<file path="src/rtl/scanner_pkg.sv">
// Shared encodings for the scanner lab: one-hot display status codes and FSM state type.
package scanner_pkg;

  localparam logic [4:0] ST_IDLE  = 5'b01000;
  localparam logic [4:0] ST_SCAN  = 5'b10000;
  localparam logic [4:0] ST_XFER  = 5'b00100;
  localparam logic [4:0] ST_FLUSH = 5'b00001;
  localparam logic [4:0] ST_READY = 5'b00010;

  typedef enum logic [2:0] {
    S_IDLE  = 3'd0,
    S_SCAN  = 3'd1,
    S_READY = 3'd2,
    S_XFER  = 3'd3,
    S_FLUSH = 3'd4
  } state_e;

  function automatic logic [4:0] status_of(input state_e s);
    case (s)
      S_SCAN:  return ST_SCAN;
      S_READY: return ST_READY;
      S_XFER:  return ST_XFER;
      S_FLUSH: return ST_FLUSH;
      default: return ST_IDLE;
    endcase
  endfunction

endpackage

</file>
<file path="src/rtl/tick_gen.sv">
// Phase prescaler: one-cycle tick every TICK_DIV cycles, restartable via clr.
module tick_gen #(
  parameter int TICK_DIV = 50_000
) (
  input  logic clk,
  input  logic reset_n,
  input  logic clr,
  output logic tick
);

  localparam int CNT_W = (TICK_DIV > 2) ? $clog2(TICK_DIV) : 1;
  localparam logic [CNT_W-1:0] CNT_LAST = CNT_W'(TICK_DIV - 1);

  logic [CNT_W-1:0] count_q;

  assign tick = (count_q == CNT_LAST);

  // NOTE: sequential state uses non-blocking assignments so every flop samples pre-edge values.
  always_ff @(posedge clk or negedge reset_n) begin
    if (!reset_n) begin
      count_q <= '0;
    end else if (clr || tick) begin
      count_q <= '0;
    end else begin
      count_q <= count_q + 1'b1;
    end
  end

endmodule

</file>
<file path="src/rtl/scan_controller.sv">
// Scanner sequencing FSM: scan, hold (READY), word transfer and flush phases
// paced by a prescaled tick, with registered display status and progress.
module scan_controller
  import scanner_pkg::*;
#(
  parameter int TICK_DIV    = 50_000,
  parameter int SCAN_STEPS  = 10,
  parameter int FLUSH_TICKS = 3
) (
  input  logic       clk,
  input  logic       reset_n,
  input  logic       start,
  input  logic       xfer_req,
  input  logic       flush_req,
  output logic [4:0] status,
  output logic [3:0] progress,
  output logic       buf_full,
  output logic       xfer_valid,
  output logic [3:0] xfer_word,
  output logic       busy
);

  localparam int FCNT_W = (FLUSH_TICKS > 1) ? $clog2(FLUSH_TICKS) : 1;
  localparam logic [FCNT_W-1:0] FLUSH_LAST = FCNT_W'(FLUSH_TICKS - 1);
  localparam logic [3:0]        SCAN_LAST  = 4'(SCAN_STEPS - 1);
  localparam logic [3:0]        SCAN_WORDS = 4'(SCAN_STEPS);

  state_e            state_q, state_d;
  logic [3:0]        progress_q, progress_d;
  logic              buf_full_q, buf_full_d;
  logic              xfer_valid_q, xfer_valid_d;
  logic [3:0]        xfer_word_q, xfer_word_d;
  logic [3:0]        idx_q, idx_d;
  logic [FCNT_W-1:0] fcnt_q, fcnt_d;
  logic [4:0]        status_q;
  logic              busy_q;
  logic              tick;

  // Prescaler restarts on every state change so each phase gets a full first tick.
  tick_gen #(.TICK_DIV(TICK_DIV)) u_tick_gen (
    .clk     (clk),
    .reset_n (reset_n),
    .clr     (state_d != state_q),
    .tick    (tick)
  );

  // NOTE: every always_comb output gets a default first, so no path can infer a latch.
  always_comb begin
    state_d      = state_q;
    progress_d   = progress_q;
    buf_full_d   = buf_full_q;
    xfer_valid_d = 1'b0;
    xfer_word_d  = xfer_word_q;
    idx_d        = idx_q;
    fcnt_d       = fcnt_q;

    if (flush_req && state_q != S_FLUSH) begin
      state_d    = S_FLUSH;
      progress_d = '0;
      fcnt_d     = '0;
    end else begin
      case (state_q)
        S_IDLE: begin
          if (start) begin
            state_d    = S_SCAN;
            progress_d = '0;
          end
        end
        S_SCAN: begin
          if (tick) begin
            if (progress_q == SCAN_LAST) begin
              state_d    = S_READY;
              buf_full_d = 1'b1;
              progress_d = '0;
            end else begin
              progress_d = progress_q + 1'b1;
            end
          end
        end
        S_READY: begin
          if (xfer_req) begin
            state_d     = S_XFER;
            progress_d  = SCAN_WORDS;
            xfer_word_d = '0;
            idx_d       = '0;
          end
        end
        S_XFER: begin
          if (tick) begin
            xfer_valid_d = 1'b1;
            xfer_word_d  = idx_q;
            idx_d        = idx_q + 1'b1;
            if (progress_q == 4'd1) begin
              state_d    = S_IDLE;
              buf_full_d = 1'b0;
              progress_d = '0;
            end else begin
              progress_d = progress_q - 1'b1;
            end
          end
        end
        S_FLUSH: begin
          if (tick) begin
            if (fcnt_q == FLUSH_LAST) begin
              state_d    = S_IDLE;
              buf_full_d = 1'b0;
              progress_d = '0;
            end else begin
              fcnt_d = fcnt_q + 1'b1;
            end
          end
        end
        default: begin
          state_d    = S_IDLE;
          progress_d = '0;
        end
      endcase
    end
  end

  always_ff @(posedge clk or negedge reset_n) begin
    if (!reset_n) begin
      state_q      <= S_IDLE;
      progress_q   <= '0;
      buf_full_q   <= 1'b0;
      xfer_valid_q <= 1'b0;
      xfer_word_q  <= '0;
      idx_q        <= '0;
      fcnt_q       <= '0;
      status_q     <= ST_IDLE;
      busy_q       <= 1'b0;
    end else begin
      state_q      <= state_d;
      progress_q   <= progress_d;
      buf_full_q   <= buf_full_d;
      xfer_valid_q <= xfer_valid_d;
      xfer_word_q  <= xfer_word_d;
      idx_q        <= idx_d;
      fcnt_q       <= fcnt_d;
      status_q     <= status_of(state_d);
      busy_q       <= (state_d == S_SCAN) || (state_d == S_XFER) || (state_d == S_FLUSH);
    end
  end

  assign status     = status_q;
  assign progress   = progress_q;
  assign buf_full   = buf_full_q;
  assign xfer_valid = xfer_valid_q;
  assign xfer_word  = xfer_word_q;
  assign busy       = busy_q;

endmodule
</file>
<file path="config.mk">
export PLATFORM = asap7
export DESIGN_NAME = scan_controller
export DESIGN_NICKNAME = d
export VERILOG_FILES = /design/src/rtl/scanner_pkg.sv /design/src/rtl/tick_gen.sv /design/src/rtl/scan_controller.sv
export SDC_FILE = /design/constraint.sdc
export NUM_CORES = 1
export LEC_CHECK = 0
export ABC_AREA = 1
export BUFFER_PORTS_ARGS = -buffer_cell BUFx2_ASAP7_75t_R
export CELL_PAD_IN_SITES_DETAIL_PLACEMENT = 1
export CELL_PAD_IN_SITES_GLOBAL_PLACEMENT = 2
export CORE_UTILIZATION = 41
export CORNER = BC
export DETAILED_ROUTE_END_ITERATION = 16
export PLACE_DENSITY = 0.85
export SETUP_SLACK_MARGIN = 50.0
export SYNTH_ARGS = -nofsm -noshare
export SYNTH_HDL_FRONTEND = slang
export SYNTH_SLANG_ARGS = --single-unit
</file>
<file path="constraint.sdc">
# times in ps, capacitances in fF
create_clock -name clk -period 320 [get_ports clk]
set_clock_uncertainty 5 [all_clocks]
set_input_delay 0 -clock clk [delete_from_list [all_inputs] [get_ports clk]]
set_output_delay 0 -clock clk [all_outputs]
set_load 1 [all_outputs]
</file>
==> out/metrics.cfg, run 1 <==
[global_route]
gr-total-overflow = 0
number_of_global_route_vias_before_repair = 2306
pin_count_of_the_biggest_net_entering_global_routing = 40
track_usage_pct = 6.156
global_route_wire_length_before_repair_mm = 1.075

[sta]
max_slew.worst_pin.slew_ps = 148.2
final_hold_violation_count = 0
finalSetupViolations = 0
post-route-min-period_ps = 258.0
final.setup.tns_ps = 0
period_share_pct = 80.61
fmaxAchievable_mhz = 3876
final_max_slew_viol_count = 0
unrepaired_setup_endpoints_after_global_routing = no
worst_slew_margin_relative_to_its_limit_pct = 53.68

[power]
seq_power_share_pct = 41.0
power.density_nw_per_um2 = 11300
power.switching_mw = 0.1940
power_switching_share_pct = 38.09
ir_drop_mv = 2.796
leakagePower_nw = 24.57
power_report.internal_total_mw = 0.3153
power.total_mw = 0.5093
clock_power_share_pct = 21.1
combinationalPowerShare_pct = 37.9

[drt]
detailroute.via_count = 2418
detail_route.vias_per_cell = 5.559
route.detailed.drc = 0
routed_wl_um = 655
routed_wire_length_per_instance_um = 1.506
drt_first_pass_iters = 3
drt_first_iter_violations = 40
drtAntennaViolNets = 0

[die]
full_die_area_um2 = 135.3
die_w_um = 11.63
dieHeight_um = 11.63
fp.coreArea_um2 = 90.32
initial_utilization_pct = 42.11
placementRows = 35
num_io_pins = 21

[finish]
area_growth_pct = 18.51
n_antenna_cell = 0
layout_common_cells = INVx1, NOR2x1, DFFASRHQNx1, TIEHIx1, BUFx2
final-instance-count-excl-fill = 435
share_of_post_route_cells_with_drive_strength_above_1_pct = 30.14
mostFrequentLayoutCell = INVx1
nets = 369
fin_util_pct = 49.91

[synthesis]
ys_async_sr_fraction_pct = 100.0
syn_area_um2 = 38.04
synth_seq_cells = 40
synth-warning-count = 1
synth.lib_cells_used.distinct = 32
syn_avg_cell_area_um2 = 0.1344
dominantRegCellSynth = DFFASRHQNx1
post_synth_inst_count = 283
synth_seq_area_share_pct = 39.86

[critical_path]
timing.critical_path.to_type = register
cp.required_ps = 346
critical_path.slowest_cell = DFFASRHQNx1
r2r_cells = 12
worstSetupStartpointType = register
crit_chain = NAND2x1, NOR2x1, NAND2x1, NOR2x2, NAND2x1, INVx1, OAI21x1, NAND2x1, AOI21x1, NAND2x2, BUFx6f, NOR2x1
critical-path-max-stage-delay_ps = 64
critical_path_peak_fanout = 7
arrival_ps = 284
critical_path.most_common_cell = NAND2x1
worst-setup-path-type = reg2reg

[cts]
numClockSinks = 40
cts_tree = done
ctsResizeCount = 0
clockRootBuffer = BUFx2
cts_buffer_depth = 2
num_cts_buffers = 5
worst_setup_hold_path_clk_slew_ps = 30
worstSkewPairLatency_ps = 41
htreeDepth = 2

[place]
portBuffers = 20
place_hpwl_um = 507.1
gp_routability_congestion = 0.5926
placedCellCount = 408

[worst_hold_path]
timing.hold.worst.class = in2reg
min_path_cells = 5

[flow_run]
max_cap_violations = 0

[status]
outcome = complete, no violations

[power groups by stage]
stage / Sequential, mW / Combinational (mW) / Clock, mW
finish: 0.209 / 0.193 / 0.107
floorplan: 0.210 / 0.170 / 0
CTS: 0.209 / 0.194 / 0.109
global placement: 0.213 / 0.189 / 0
detailed placement: 0.214 / 0.191 / 0
global route: 0.211 / 0.203 / 0.115
[final cells by class]
cell class	count	area, um^2
fill	641	45.24
multi-input combinational	183	19.64
inverter	54	2.552
tie	40	1.750
timing repair buffer	40	3.222
clock buffer	6	0.5395
tap	70	2.041
clock inverter	2	0.1750
sequential	40	15.16
[critical path, delay by kind of cell (launching register included)]
family / cells / cell delay, ps
simple gates: 8 / 113
flops: 1 / 64
compound gates: 2 / 29
buf+inv: 2 / 29
[through the flow]
step	setup WS [ps]	hold slack (ps)	area, um^2
2_1_floorplan	69.99	-30.79	39.75
3_3_place_gp	42.23	21.90	42.69
3_5_place_dp	34.16	22.71	42.69
4_1_cts	54.87	1.785	44.59
5_1_grt	51.20	1.244	45.08
6_report	62.03	3.194	45.08
[path summary, 6_finish.rpt]
check,slack [ps],from,endpoint
hold / removal,3,flush_req,idx_q[1]
setup / recovery,62,u_tick_gen.count_q[11],u_tick_gen.count_q[15]
max in group asynchronous,230,reset_n,status[0]
min in group asynchronous,10,reset_n,status[3]
hold reg to reg,34,idx_q[3],idx_q[3]
setup reg to reg,62,u_tick_gen.count_q[11],u_tick_gen.count_q[15]
[logic make-up after synthesis]
family | share of synthesized area (%)
AO/OA/AOI/OAI | 11.69
flip-flops | 39.86
XOR/XNOR | 8.471
buffers and inverters | 8.394
other | 0.1150
AND/OR/NAND/NOR | 31.47
[per-layer routing]
layer,vias up,track usage (%),wire [um]
M3,56,12.75,335
M1,981,-,-
M7,-,0,0
M5,0,1.867,16
M6,0,0,0
M4,17,1.389,28
M2,1364,13.97,275
[flip-flops by register name, indices dropped and copies added, names as in the netlist]
name,cells
state_q,2
buf_full,1
fcnt_q,2
status,5
progress,4
xfer_word,4
busy,1
xfer_valid,1
idx_q,4
u_tick_gen.count_q,16
[cell usage after synthesis, types with 2 or more instances]
library cell / count / area, um^2
BUFx2: 2 / 0.1458
NOR2x1: 43 / 3.762
OA21x2: 5 / 0.5103
XOR2x2: 16 / 2.566
INVx1: 46 / 2.012
DFFASRHQNx1: 40 / 15.16
INVx2: 4 / 0.2333
NOR2x2: 14 / 2.041
AND3x1: 11 / 0.9623
NAND2x2: 3 / 0.4374
OR2x2: 2 / 0.1750
AND2x2: 11 / 0.9623
OAI21x1: 10 / 1.166
NAND2x1: 29 / 2.537
AOI21x1: 9 / 1.050
AO21x1: 13 / 1.137
NOR3x1: 2 / 0.3208
OR4x1: 5 / 0.5103
XNOR2x2: 3 / 0.4811
INVx3: 3 / 0.2187
[what timing repair did]
item / CTS / global route
setup endpoints to repair: 16 / 17
hold endpoints to repair: 47 / 0
setup buffers: 3 / 5
hold buffers: 11 / 0
pin swaps: 1 / 0
Note: power is estimated with default switching activity, not from simulation.
==> run 2: changes to the inputs <==
--- a/config.mk
+++ b/config.mk
@@ -9,10 +9,10 @@
 export BUFFER_PORTS_ARGS = -buffer_cell BUFx2_ASAP7_75t_R
 export CELL_PAD_IN_SITES_DETAIL_PLACEMENT = 1
 export CELL_PAD_IN_SITES_GLOBAL_PLACEMENT = 2
-export CORE_UTILIZATION = 41
+export CORE_UTILIZATION = 37
 export CORNER = BC
 export DETAILED_ROUTE_END_ITERATION = 16
-export PLACE_DENSITY = 0.85
+export PLACE_DENSITY = 0.81
 export SETUP_SLACK_MARGIN = 50.0
 export SYNTH_ARGS = -nofsm -noshare
 export SYNTH_HDL_FRONTEND = slang
==> constraint.sdc (replaced) <==
# times in ps, capacitances in fF
create_clock -name clk -period 225 [get_ports clk]
set_clock_uncertainty 5 [all_clocks]
set_input_delay 0 -clock clk [delete_from_list [all_inputs] [get_ports clk]]
set_output_delay 0 -clock clk [all_outputs]
set_load 1 [all_outputs]
==> run 2 against run 1 <==
Effect of this change: the flow now finishes with violations (negative setup slack); via count rose by 14%; combinational power rose by 98%; sequential power rose by 35%; critical path type unchanged.
==> out/metrics.cfg, run 2 (synthesis gave the netlist of run 1 again) <==
[cts]
cts_tree = done  ; unchanged
clockRootBuffer = BUFx2  ; unchanged
worst_setup_hold_path_clk_slew_ps = 33  ; was 30 ps
cts_buffer_depth = 2  ; unchanged
numClockSinks = 40  ; unchanged
worstSkewPairLatency_ps = 42  ; was 41 ps
num_cts_buffers = 5  ; unchanged
htreeDepth = 2  ; unchanged

[global_route]
number_of_global_route_vias_before_repair = 2781  ; was 2,306
pin_count_of_the_biggest_net_entering_global_routing = 26  ; was 40
use_m4_pct = 1.612  ; was 1.389%
global_route_wire_length_before_repair_mm = 1.262  ; was 1.075 mm
track_usage_pct = 6.597  ; was 6.156%
global_route.usage.m3_pct = 15.03  ; was 12.75%
groute.layer.m2.usage_pct = 13.69  ; was 13.97%
globalRoute.busiestLayer = M3  ; was M2
gr-total-overflow = 0  ; unchanged

[critical_path]
worstSetupStartpointType = register  ; unchanged
critical_path.most_common_cell = NAND2x1  ; unchanged
r2r_cells = 12  ; unchanged
cp.required_ps = 248  ; was 346 ps
worst-path-stages = 12  ; unchanged
crit_buf_inv = 4  ; was 2
worst-setup-path-type = reg2reg  ; unchanged
critical_path.slowest_cell = DFFASRHQNx1  ; unchanged
critical-path-max-stage-delay_ps = 56  ; was 64 ps
arrival_ps = 256  ; was 284 ps
timing.critical_path.to_type = register  ; unchanged
crit_chain = BUFx6f, AND3x4, NAND2x1, INVx1, NAND2x1, INVx1, OAI21x1, NAND2x1, AOI21x1, NAND2x2, BUFx6f, NOR2x1  ; was NAND2x1, NOR2x1, NAND2x1, NOR2x2, NAND2x1, INVx1, OAI21x1, NAND2x1, AOI21x1, NAND2x2, BUFx6f, NOR2x1
critical_path_peak_fanout = 6  ; was 7
critical_path.top_delay_family = simple AND/OR/NAND/NOR gates  ; unchanged

[drt]
drt_first_pass_iters = 2  ; was 3
detail_route.vias_per_cell = 5.263  ; was 5.559
detailroute.via_count = 2763  ; was 2,418
route.detailed.drc = 0  ; unchanged
routed_wire_length_per_instance_um = 1.451  ; was 1.506 um
routed_wl_um = 762  ; was 655 um
drtAntennaViolNets = 0  ; unchanged
drt_first_iter_violations = 37  ; was 40

[power]
combinationalPowerShare_pct = 47.4  ; was 37.9%
clock_power_share_pct = 17.6  ; was 21.1%
power_switching_share_pct = 37.89  ; was 38.09%
seq_power_share_pct = 35.0  ; was 41.0%
power.density_nw_per_um2 = 14760  ; was 11,300 nW/um^2
power.switching_mw = 0.3056  ; was 0.1940 mW
power_report.internal_total_mw = 0.5010  ; was 0.3153 mW
ir_drop_mv = 5.538  ; was 2.796 mV
leakagePower_nw = 38.03  ; was 24.57 nW

[finish]
fin_util_pct = 54.17  ; was 49.91%
share_of_post_route_cells_with_drive_strength_above_1_pct = 47.23  ; was 30.14%
nets = 455  ; was 369
layout_common_cells = BUFx3, INVx1, DFFASRHQNx1, TIEHIx1, NOR2x1  ; was INVx1, NOR2x1, DFFASRHQNx1, TIEHIx1, BUFx2
max_flop_register = u_tick_gen.count_q  ; unchanged
n_antenna_cell = 0  ; unchanged
area_growth_pct = 43.66  ; was 18.51%
largest_reg_flops = 16  ; unchanged
mostFrequentLayoutCell = BUFx3  ; was INVx1

[place]
place_hpwl_um = 589.5  ; was 507.1 um
portBuffers = 20  ; unchanged
gp_routability_congestion = 0.5652  ; was 0.5926

[sta]
fmaxAchievable_mhz = 4304  ; was 3876 MHz
post-route-min-period_ps = 232.3  ; was 258.0 ps
final_hold_violation_count = 0  ; unchanged
final_max_slew_viol_count = 0  ; unchanged
worst_slew_margin_relative_to_its_limit_pct = 81.90  ; was 53.68%
setup_slack_ps = -7.336  ; was 62.03 ps
period_share_pct = 103.3  ; was 80.61%
worst_hold_slack_ps = 2.775  ; was 3.194 ps
max_slew.worst_pin.slew_ps = 57.93  ; was 148.2 ps
finalSetupViolations = 19  ; was 0
unrepaired_setup_endpoints_after_global_routing = yes  ; was no

[die]
die_w_um = 12.14  ; was 11.63 um
full_die_area_um2 = 147.4  ; was 135.3 um^2
initial_utilization_pct = 37.71  ; was 42.11%
num_io_pins = 21  ; unchanged
fp.coreArea_um2 = 100.9  ; was 90.32 um^2
placementRows = 37  ; was 35
dieHeight_um = 12.14  ; was 11.63 um

[flow_run]
max_cap_violations = 0  ; unchanged

[status]
failed_checks = negative setup slack
outcome = finished, violations left  ; was complete, no violations

[worst_hold_path]
timing.hold.worst.class = in2async  ; was in2reg

==> run 2: changes by cell type in the layout (fill, tap and decap cells not counted), moves of 3 or more <==
| cell | previous run | this run |
|---|---|---|
| NOR2x1 | 43 | 36 |
| INVx1 | 46 | 43 |
| NAND2x2 | 3 | 6 |
| NAND2x1 | 29 | 26 |
| AND3x1 | 11 | 8 |
| BUFx6f | 3 | 13 |
| BUFx3 | 6 | 86 |
| NOR2x2 | 14 | 21 |
| AND2x2 | 11 | 7 |
| AND3x4 | 0 | 3 |
| AND2x4 | 0 | 4 |
| BUFx2 | 36 | 32 |
==> run 2: worst register-to-register path, stage delays in order, from the launching register on <==
cell         delay, ps
DFFASRHQNx1         56
BUFx6f              21
AND3x4              21
NAND2x1              9
INVx1                9
NAND2x1             12
INVx1                9
OAI21x1             12
NAND2x1              9
AOI21x1             12
NAND2x2             13
BUFx6f              21
NOR2x1              10
==> run 2: power groups by stage <==
stage,sequential [mW],clock [mW],combinational [mW]
after global placement,0.289,0,0.349
final,0.283,0.142,0.382
after global routing,0.285,0.154,0.399
after floorplan,0.299,0,0.240
after CTS,0.283,0.146,0.367
after detailed placement,0.290,0,0.353
==> run 2: final timing paths <==
kind                            startpoint  slack, ps                     to
worst max-delay path            state_q[1]         -7  u_tick_gen.count_q[9]
worst min-delay path               reset_n          3           xfer_word[0]
worst max register to register  state_q[1]         -7  u_tick_gen.count_q[9]
worst min register to register    idx_q[3]         34               idx_q[3]
max in group asynchronous          reset_n        182              status[3]
min in group clk                 flush_req          8             xfer_valid
==> run 2: through the flow <==
step	setup TNS [ps]	area, um^2	power (mW)	worst slack (ps)	instances
6_report	-77.79	54.65	0.8066	-7.336	525
5_1_grt	-245.2	54.65	0.8389	-15.58	525
4_1_cts	-66.54	52.65	0.7965	-5.778	510
3_5_place_dp	-47.91	49.09	0.6426	-5.009	478
3_3_place_gp	-27.27	49.09	0.6373	-3.499	478
2_1_floorplan	-267.9	39.91	0.5391	-23.05	322
==> run 2: repair_timing <==
action	in CTS	in global routing
setup buffers	17	15
endpoints found under the hold margin	51	0
hold buffers	7	0
resized for setup	19	12
setup endpoints to repair	40	40
pin swaps	25	21
==> run 2: area by class of cell <==
| cell class | count | area (um^2) |
|---|---|---|
| fill | 751 | 46.23 |
| multi-input combinational | 183 | 20.94 |
| sequential | 40 | 15.16 |
| timing repair buffer | 126 | 11.39 |
| inverter | 54 | 2.624 |
| tap | 74 | 2.158 |
| tie | 40 | 1.750 |
| clock buffer | 5 | 0.3645 |
| clock inverter | 3 | 0.2624 |
==> run 2: routing by layer <==
metal	share of wire, %	wire (um)
M2	38	289
M3	56	425
M4	4.3	33
M5	1.8	14
M6	0	0
M7	0	0
==> run 3: changes to the inputs <==
--- a/config.mk
+++ b/config.mk
@@ -5,7 +5,6 @@
 export SDC_FILE = /design/constraint.sdc
 export NUM_CORES = 1
 export LEC_CHECK = 0
-export ABC_AREA = 1
 export BUFFER_PORTS_ARGS = -buffer_cell BUFx2_ASAP7_75t_R
 export CELL_PAD_IN_SITES_DETAIL_PLACEMENT = 1
 export CELL_PAD_IN_SITES_GLOBAL_PLACEMENT = 2
==> run 3 against run 2 <==
Effect of this change: the run still ends with negative setup slack unresolved; sequential share of layout area rose by 4.9 points; clock power fell by 12%; register-to-register slack barely moved; synthesized cell count fell by 12%; utilization fell by 3.3 points; critical path type unchanged.
==> out/metrics.cfg, run 3 <==
[synthesis]
ys_async_sr_fraction_pct = 100.0  ; unchanged
synth_seq_cells = 40  ; unchanged
syn_avg_cell_area_um2 = 0.1403  ; was 0.1344 um^2
dominantRegCellSynth = DFFASRHQNx1  ; unchanged
post_synth_top_area_cell = DFFASRHQNx1  ; unchanged
synth.lib_cells_used.distinct = 38  ; was 32
syn_area_um2 = 34.80  ; was 38.04 um^2
synth_area_leaders = DFFASRHQNx1, AND3x1, AND2x2  ; was DFFASRHQNx1, NOR2x1, XOR2x2
synth.most_common_cell = DFFASRHQNx1  ; was INVx1
top_post_synthesis_cells_by_count = DFFASRHQNx1, INVx1, AND3x1  ; was INVx1, NOR2x1, DFFASRHQNx1
synth-warning-count = 1  ; unchanged
netlist.area_leader.share_pct = 43.57  ; was 39.86%
post_synth_inst_count = 248  ; was 283
synth_seq_area_share_pct = 43.57  ; was 39.86%

[drt]
routed_wire_length_per_instance_um = 1.773  ; was 1.451 um
drt_first_pass_iters = 2  ; unchanged
drtAntennaViolNets = 0  ; unchanged
routed_wl_um = 787  ; was 762 um
drt_first_iter_violations = 44  ; was 37
detail_route.vias_per_cell = 6.176  ; was 5.263
detailroute.via_count = 2742  ; was 2,763
route.detailed.drc = 0  ; unchanged

[cts]
cts_buffer_depth = 2  ; unchanged
numClockSinks = 40  ; unchanged
clockRootBuffer = BUFx2  ; unchanged
htreeDepth = 2  ; unchanged
worstSkewPairLatency_ps = 40  ; was 42 ps
worst_setup_hold_path_clk_slew_ps = 28  ; was 33 ps
cts_tree = done  ; unchanged
num_cts_buffers = 5  ; unchanged

[finish]
largest_reg_flops = 16  ; unchanged
mostFrequentLayoutCell = BUFx3  ; unchanged
nets = 379  ; was 455
n_antenna_cell = 0  ; unchanged
layout_common_cells = BUFx3, DFFASRHQNx1, TIEHIx1, BUFx2, INVx1  ; was BUFx3, INVx1, DFFASRHQNx1, TIEHIx1, NOR2x1
share_of_post_route_cells_with_drive_strength_above_1_pct = 43.85  ; was 47.23%
area_growth_pct = 33.43  ; was 43.66%
max_flop_register = u_tick_gen.count_q  ; unchanged
nFillCells = 645  ; was 751
final-instance-count-excl-fill = 444  ; was 525

[power]
power.total_mw = 0.3313  ; was 0.8066 mW
leakagePower_nw = 31.24  ; was 38.03 nW
power.density_nw_per_um2 = 7135  ; was 14,760 nW/um^2
ir_drop_mv = 3.104  ; was 5.538 mV

[sta]
max_slew.worst_pin.slew_ps = 75.80  ; was 57.93 ps
period_share_pct = 103.5  ; was 103.3%
finalSetupViolations = 20  ; was 19
setup_slack_ps = -7.767  ; was -7.336 ps
fmaxAchievable_mhz = 4296  ; was 4304 MHz
post-route-min-period_ps = 232.8  ; was 232.3 ps
worst_slew_margin_relative_to_its_limit_pct = 76.31  ; was 81.90%
final_max_slew_viol_count = 0  ; unchanged
final.setup.tns_ps = -84.01  ; was -77.79 ps
worst_hold_slack_ps = 2.892  ; was 2.775 ps
unrepaired_setup_endpoints_after_global_routing = yes  ; unchanged
final_hold_violation_count = 0  ; unchanged

[die]
full_die_area_um2 = 136.8  ; was 147.4 um^2
placementRows = 35  ; was 37
num_io_pins = 21  ; unchanged
dieHeight_um = 11.70  ; was 12.14 um
fp.coreArea_um2 = 91.34  ; was 100.9 um^2
die_w_um = 11.70  ; was 12.14 um
initial_utilization_pct = 38.10  ; was 37.71%

[critical_path]
timing.critical_path.to_type = register  ; unchanged
cp.required_ps = 256  ; was 248 ps
timing.critical_path.from = u_tick_gen.count_q[3]  ; was state_q[1]
worstSetupStartpointType = register  ; unchanged
arrival_ps = 264  ; was 256 ps
critical_path_peak_fanout = 8  ; was 6
r2r_start = u_tick_gen.count_q[3]  ; was state_q[1]
worst-setup-path-type = reg2reg  ; unchanged

[place]
place_hpwl_um = 570.9  ; was 589.5 um
portBuffers = 20  ; unchanged
placedCellCount = 412  ; was 478
gp_routability_congestion = 0.5487  ; was 0.5652

[global_route]
pin_count_of_the_biggest_net_entering_global_routing = 22  ; was 26
number_of_global_route_vias_before_repair = 2710  ; was 2,781
gr-total-overflow = 0  ; unchanged
track_usage_pct = 7.286  ; was 6.597%
global_route_wire_length_before_repair_mm = 1.281  ; was 1.262 mm

[status]
failed_checks = negative setup slack  ; unchanged
outcome = finished, violations left  ; unchanged

[flow_run]
max_cap_violations = 0  ; unchanged

[worst_hold_path]
timing.hold.worst.class = in2async  ; unchanged

==> run 3: cell count changes after synthesis, sizes merged, moves of 5 or more <==
| cell | previous run | this run |
|---|---|---|
| AND3 | 11 | 25 |
| NAND2 | 32 | 15 |
| AOI21 | 9 | 1 |
| AO21 | 13 | 7 |
| INV | 54 | 34 |
| OR3 | 0 | 24 |
| XOR2 | 17 | 4 |
| BUF | 5 | 10 |
| NOR2 | 57 | 7 |
| AND2 | 11 | 20 |
==> run 3: report_power, final <==
group          switching [mW]  leakage, nW  internal (mW)  total (mW)
Sequential            0.00355         4.37          0.175       0.179
Combinational          0.0173         26.6        0.00962      0.0269
Clock                  0.0902        0.315         0.0353       0.125
==> run 3: area by class of cell <==
type | instances | area (um^2) | area share [%]
clock buffers | 5 | 0.3645 | 0.7849
well taps | 70 | 2.041 | 4.396
repair buffers | 89 | 7.742 | 16.67
multi-input cells | 164 | 17.67 | 38.05
clock inverters | 2 | 0.1458 | 0.3140
flip-flops and latches | 40 | 15.16 | 32.65
tie cells | 40 | 1.750 | 3.768
inverters | 34 | 1.560 | 3.359
==> run 3: final timing paths <==
kind                       cells after the start                     to  slack, ps
setup reg to reg                               6  u_tick_gen.count_q[0]         -8
setup / recovery                               6  u_tick_gen.count_q[0]         -8
hold reg to reg                                1           xfer_word[0]         34
min in group clk                               5             xfer_valid          6
max in group asynchronous                      5              status[3]        167
hold / removal                                 5           xfer_word[3]          3
==> run 3: logic make-up (layout without fill, tap and decap cells) <==
| family | Yosys count | after routing | share of synthesized area, % |
|---|---|---|---|
| AND/OR/NAND/NOR | 114 | 114 | 30.62 |
| buffers and inverters | 44 | 130 | 7.457 |
| AO/OA/AOI/OAI | 40 | 41 | 14.08 |
| flip-flops | 40 | 40 | 43.57 |
| XOR/XNOR | 9 | 9 | 4.147 |
| other | 1 | 40 | 0.1257 |
==> run 3: timing repair <==
action	4_1_cts	5_1_grt
endpoints found under the setup margin	40	40
pin swaps	22	20
cloned	1	0
resized for setup	5	2
setup buffers	14	3
hold buffers	7	0
endpoints found under the hold margin	30	0
==> run 3: metal layers <==
layer,vias up,GRT usage (%),routed length [um]
M3,116,15.75,415
M6,0,0,0
M7,-,0,0
M5,0,1.643,15
M1,1060,-,-
M2,1549,16.29,302
M4,17,1.587,53
==> run 3: worst max-delay path: stages, from the launching register on <==
cell,delay [ps]
DFFASRHQNx1,49
OR4x2,35
OR4x1,28
OR3x2,29
OA211x2,33
OA221x2,29
AND2x2,19
==> run 3: metrics by stage <==
step | worst slack, ps | cell area, um^2 | util, %
6_report | -7.767 | 46.44 | 50.84
5_1_grt | -11.01 | 46.44 | 50.84
4_1_cts | -6.546 | 46.09 | 50.45
3_5_place_dp | -9.277 | 43.39 | 47.50
3_3_place_gp | -8.239 | 43.39 | 47.50
2_1_floorplan | -21.30 | 36.89 | -
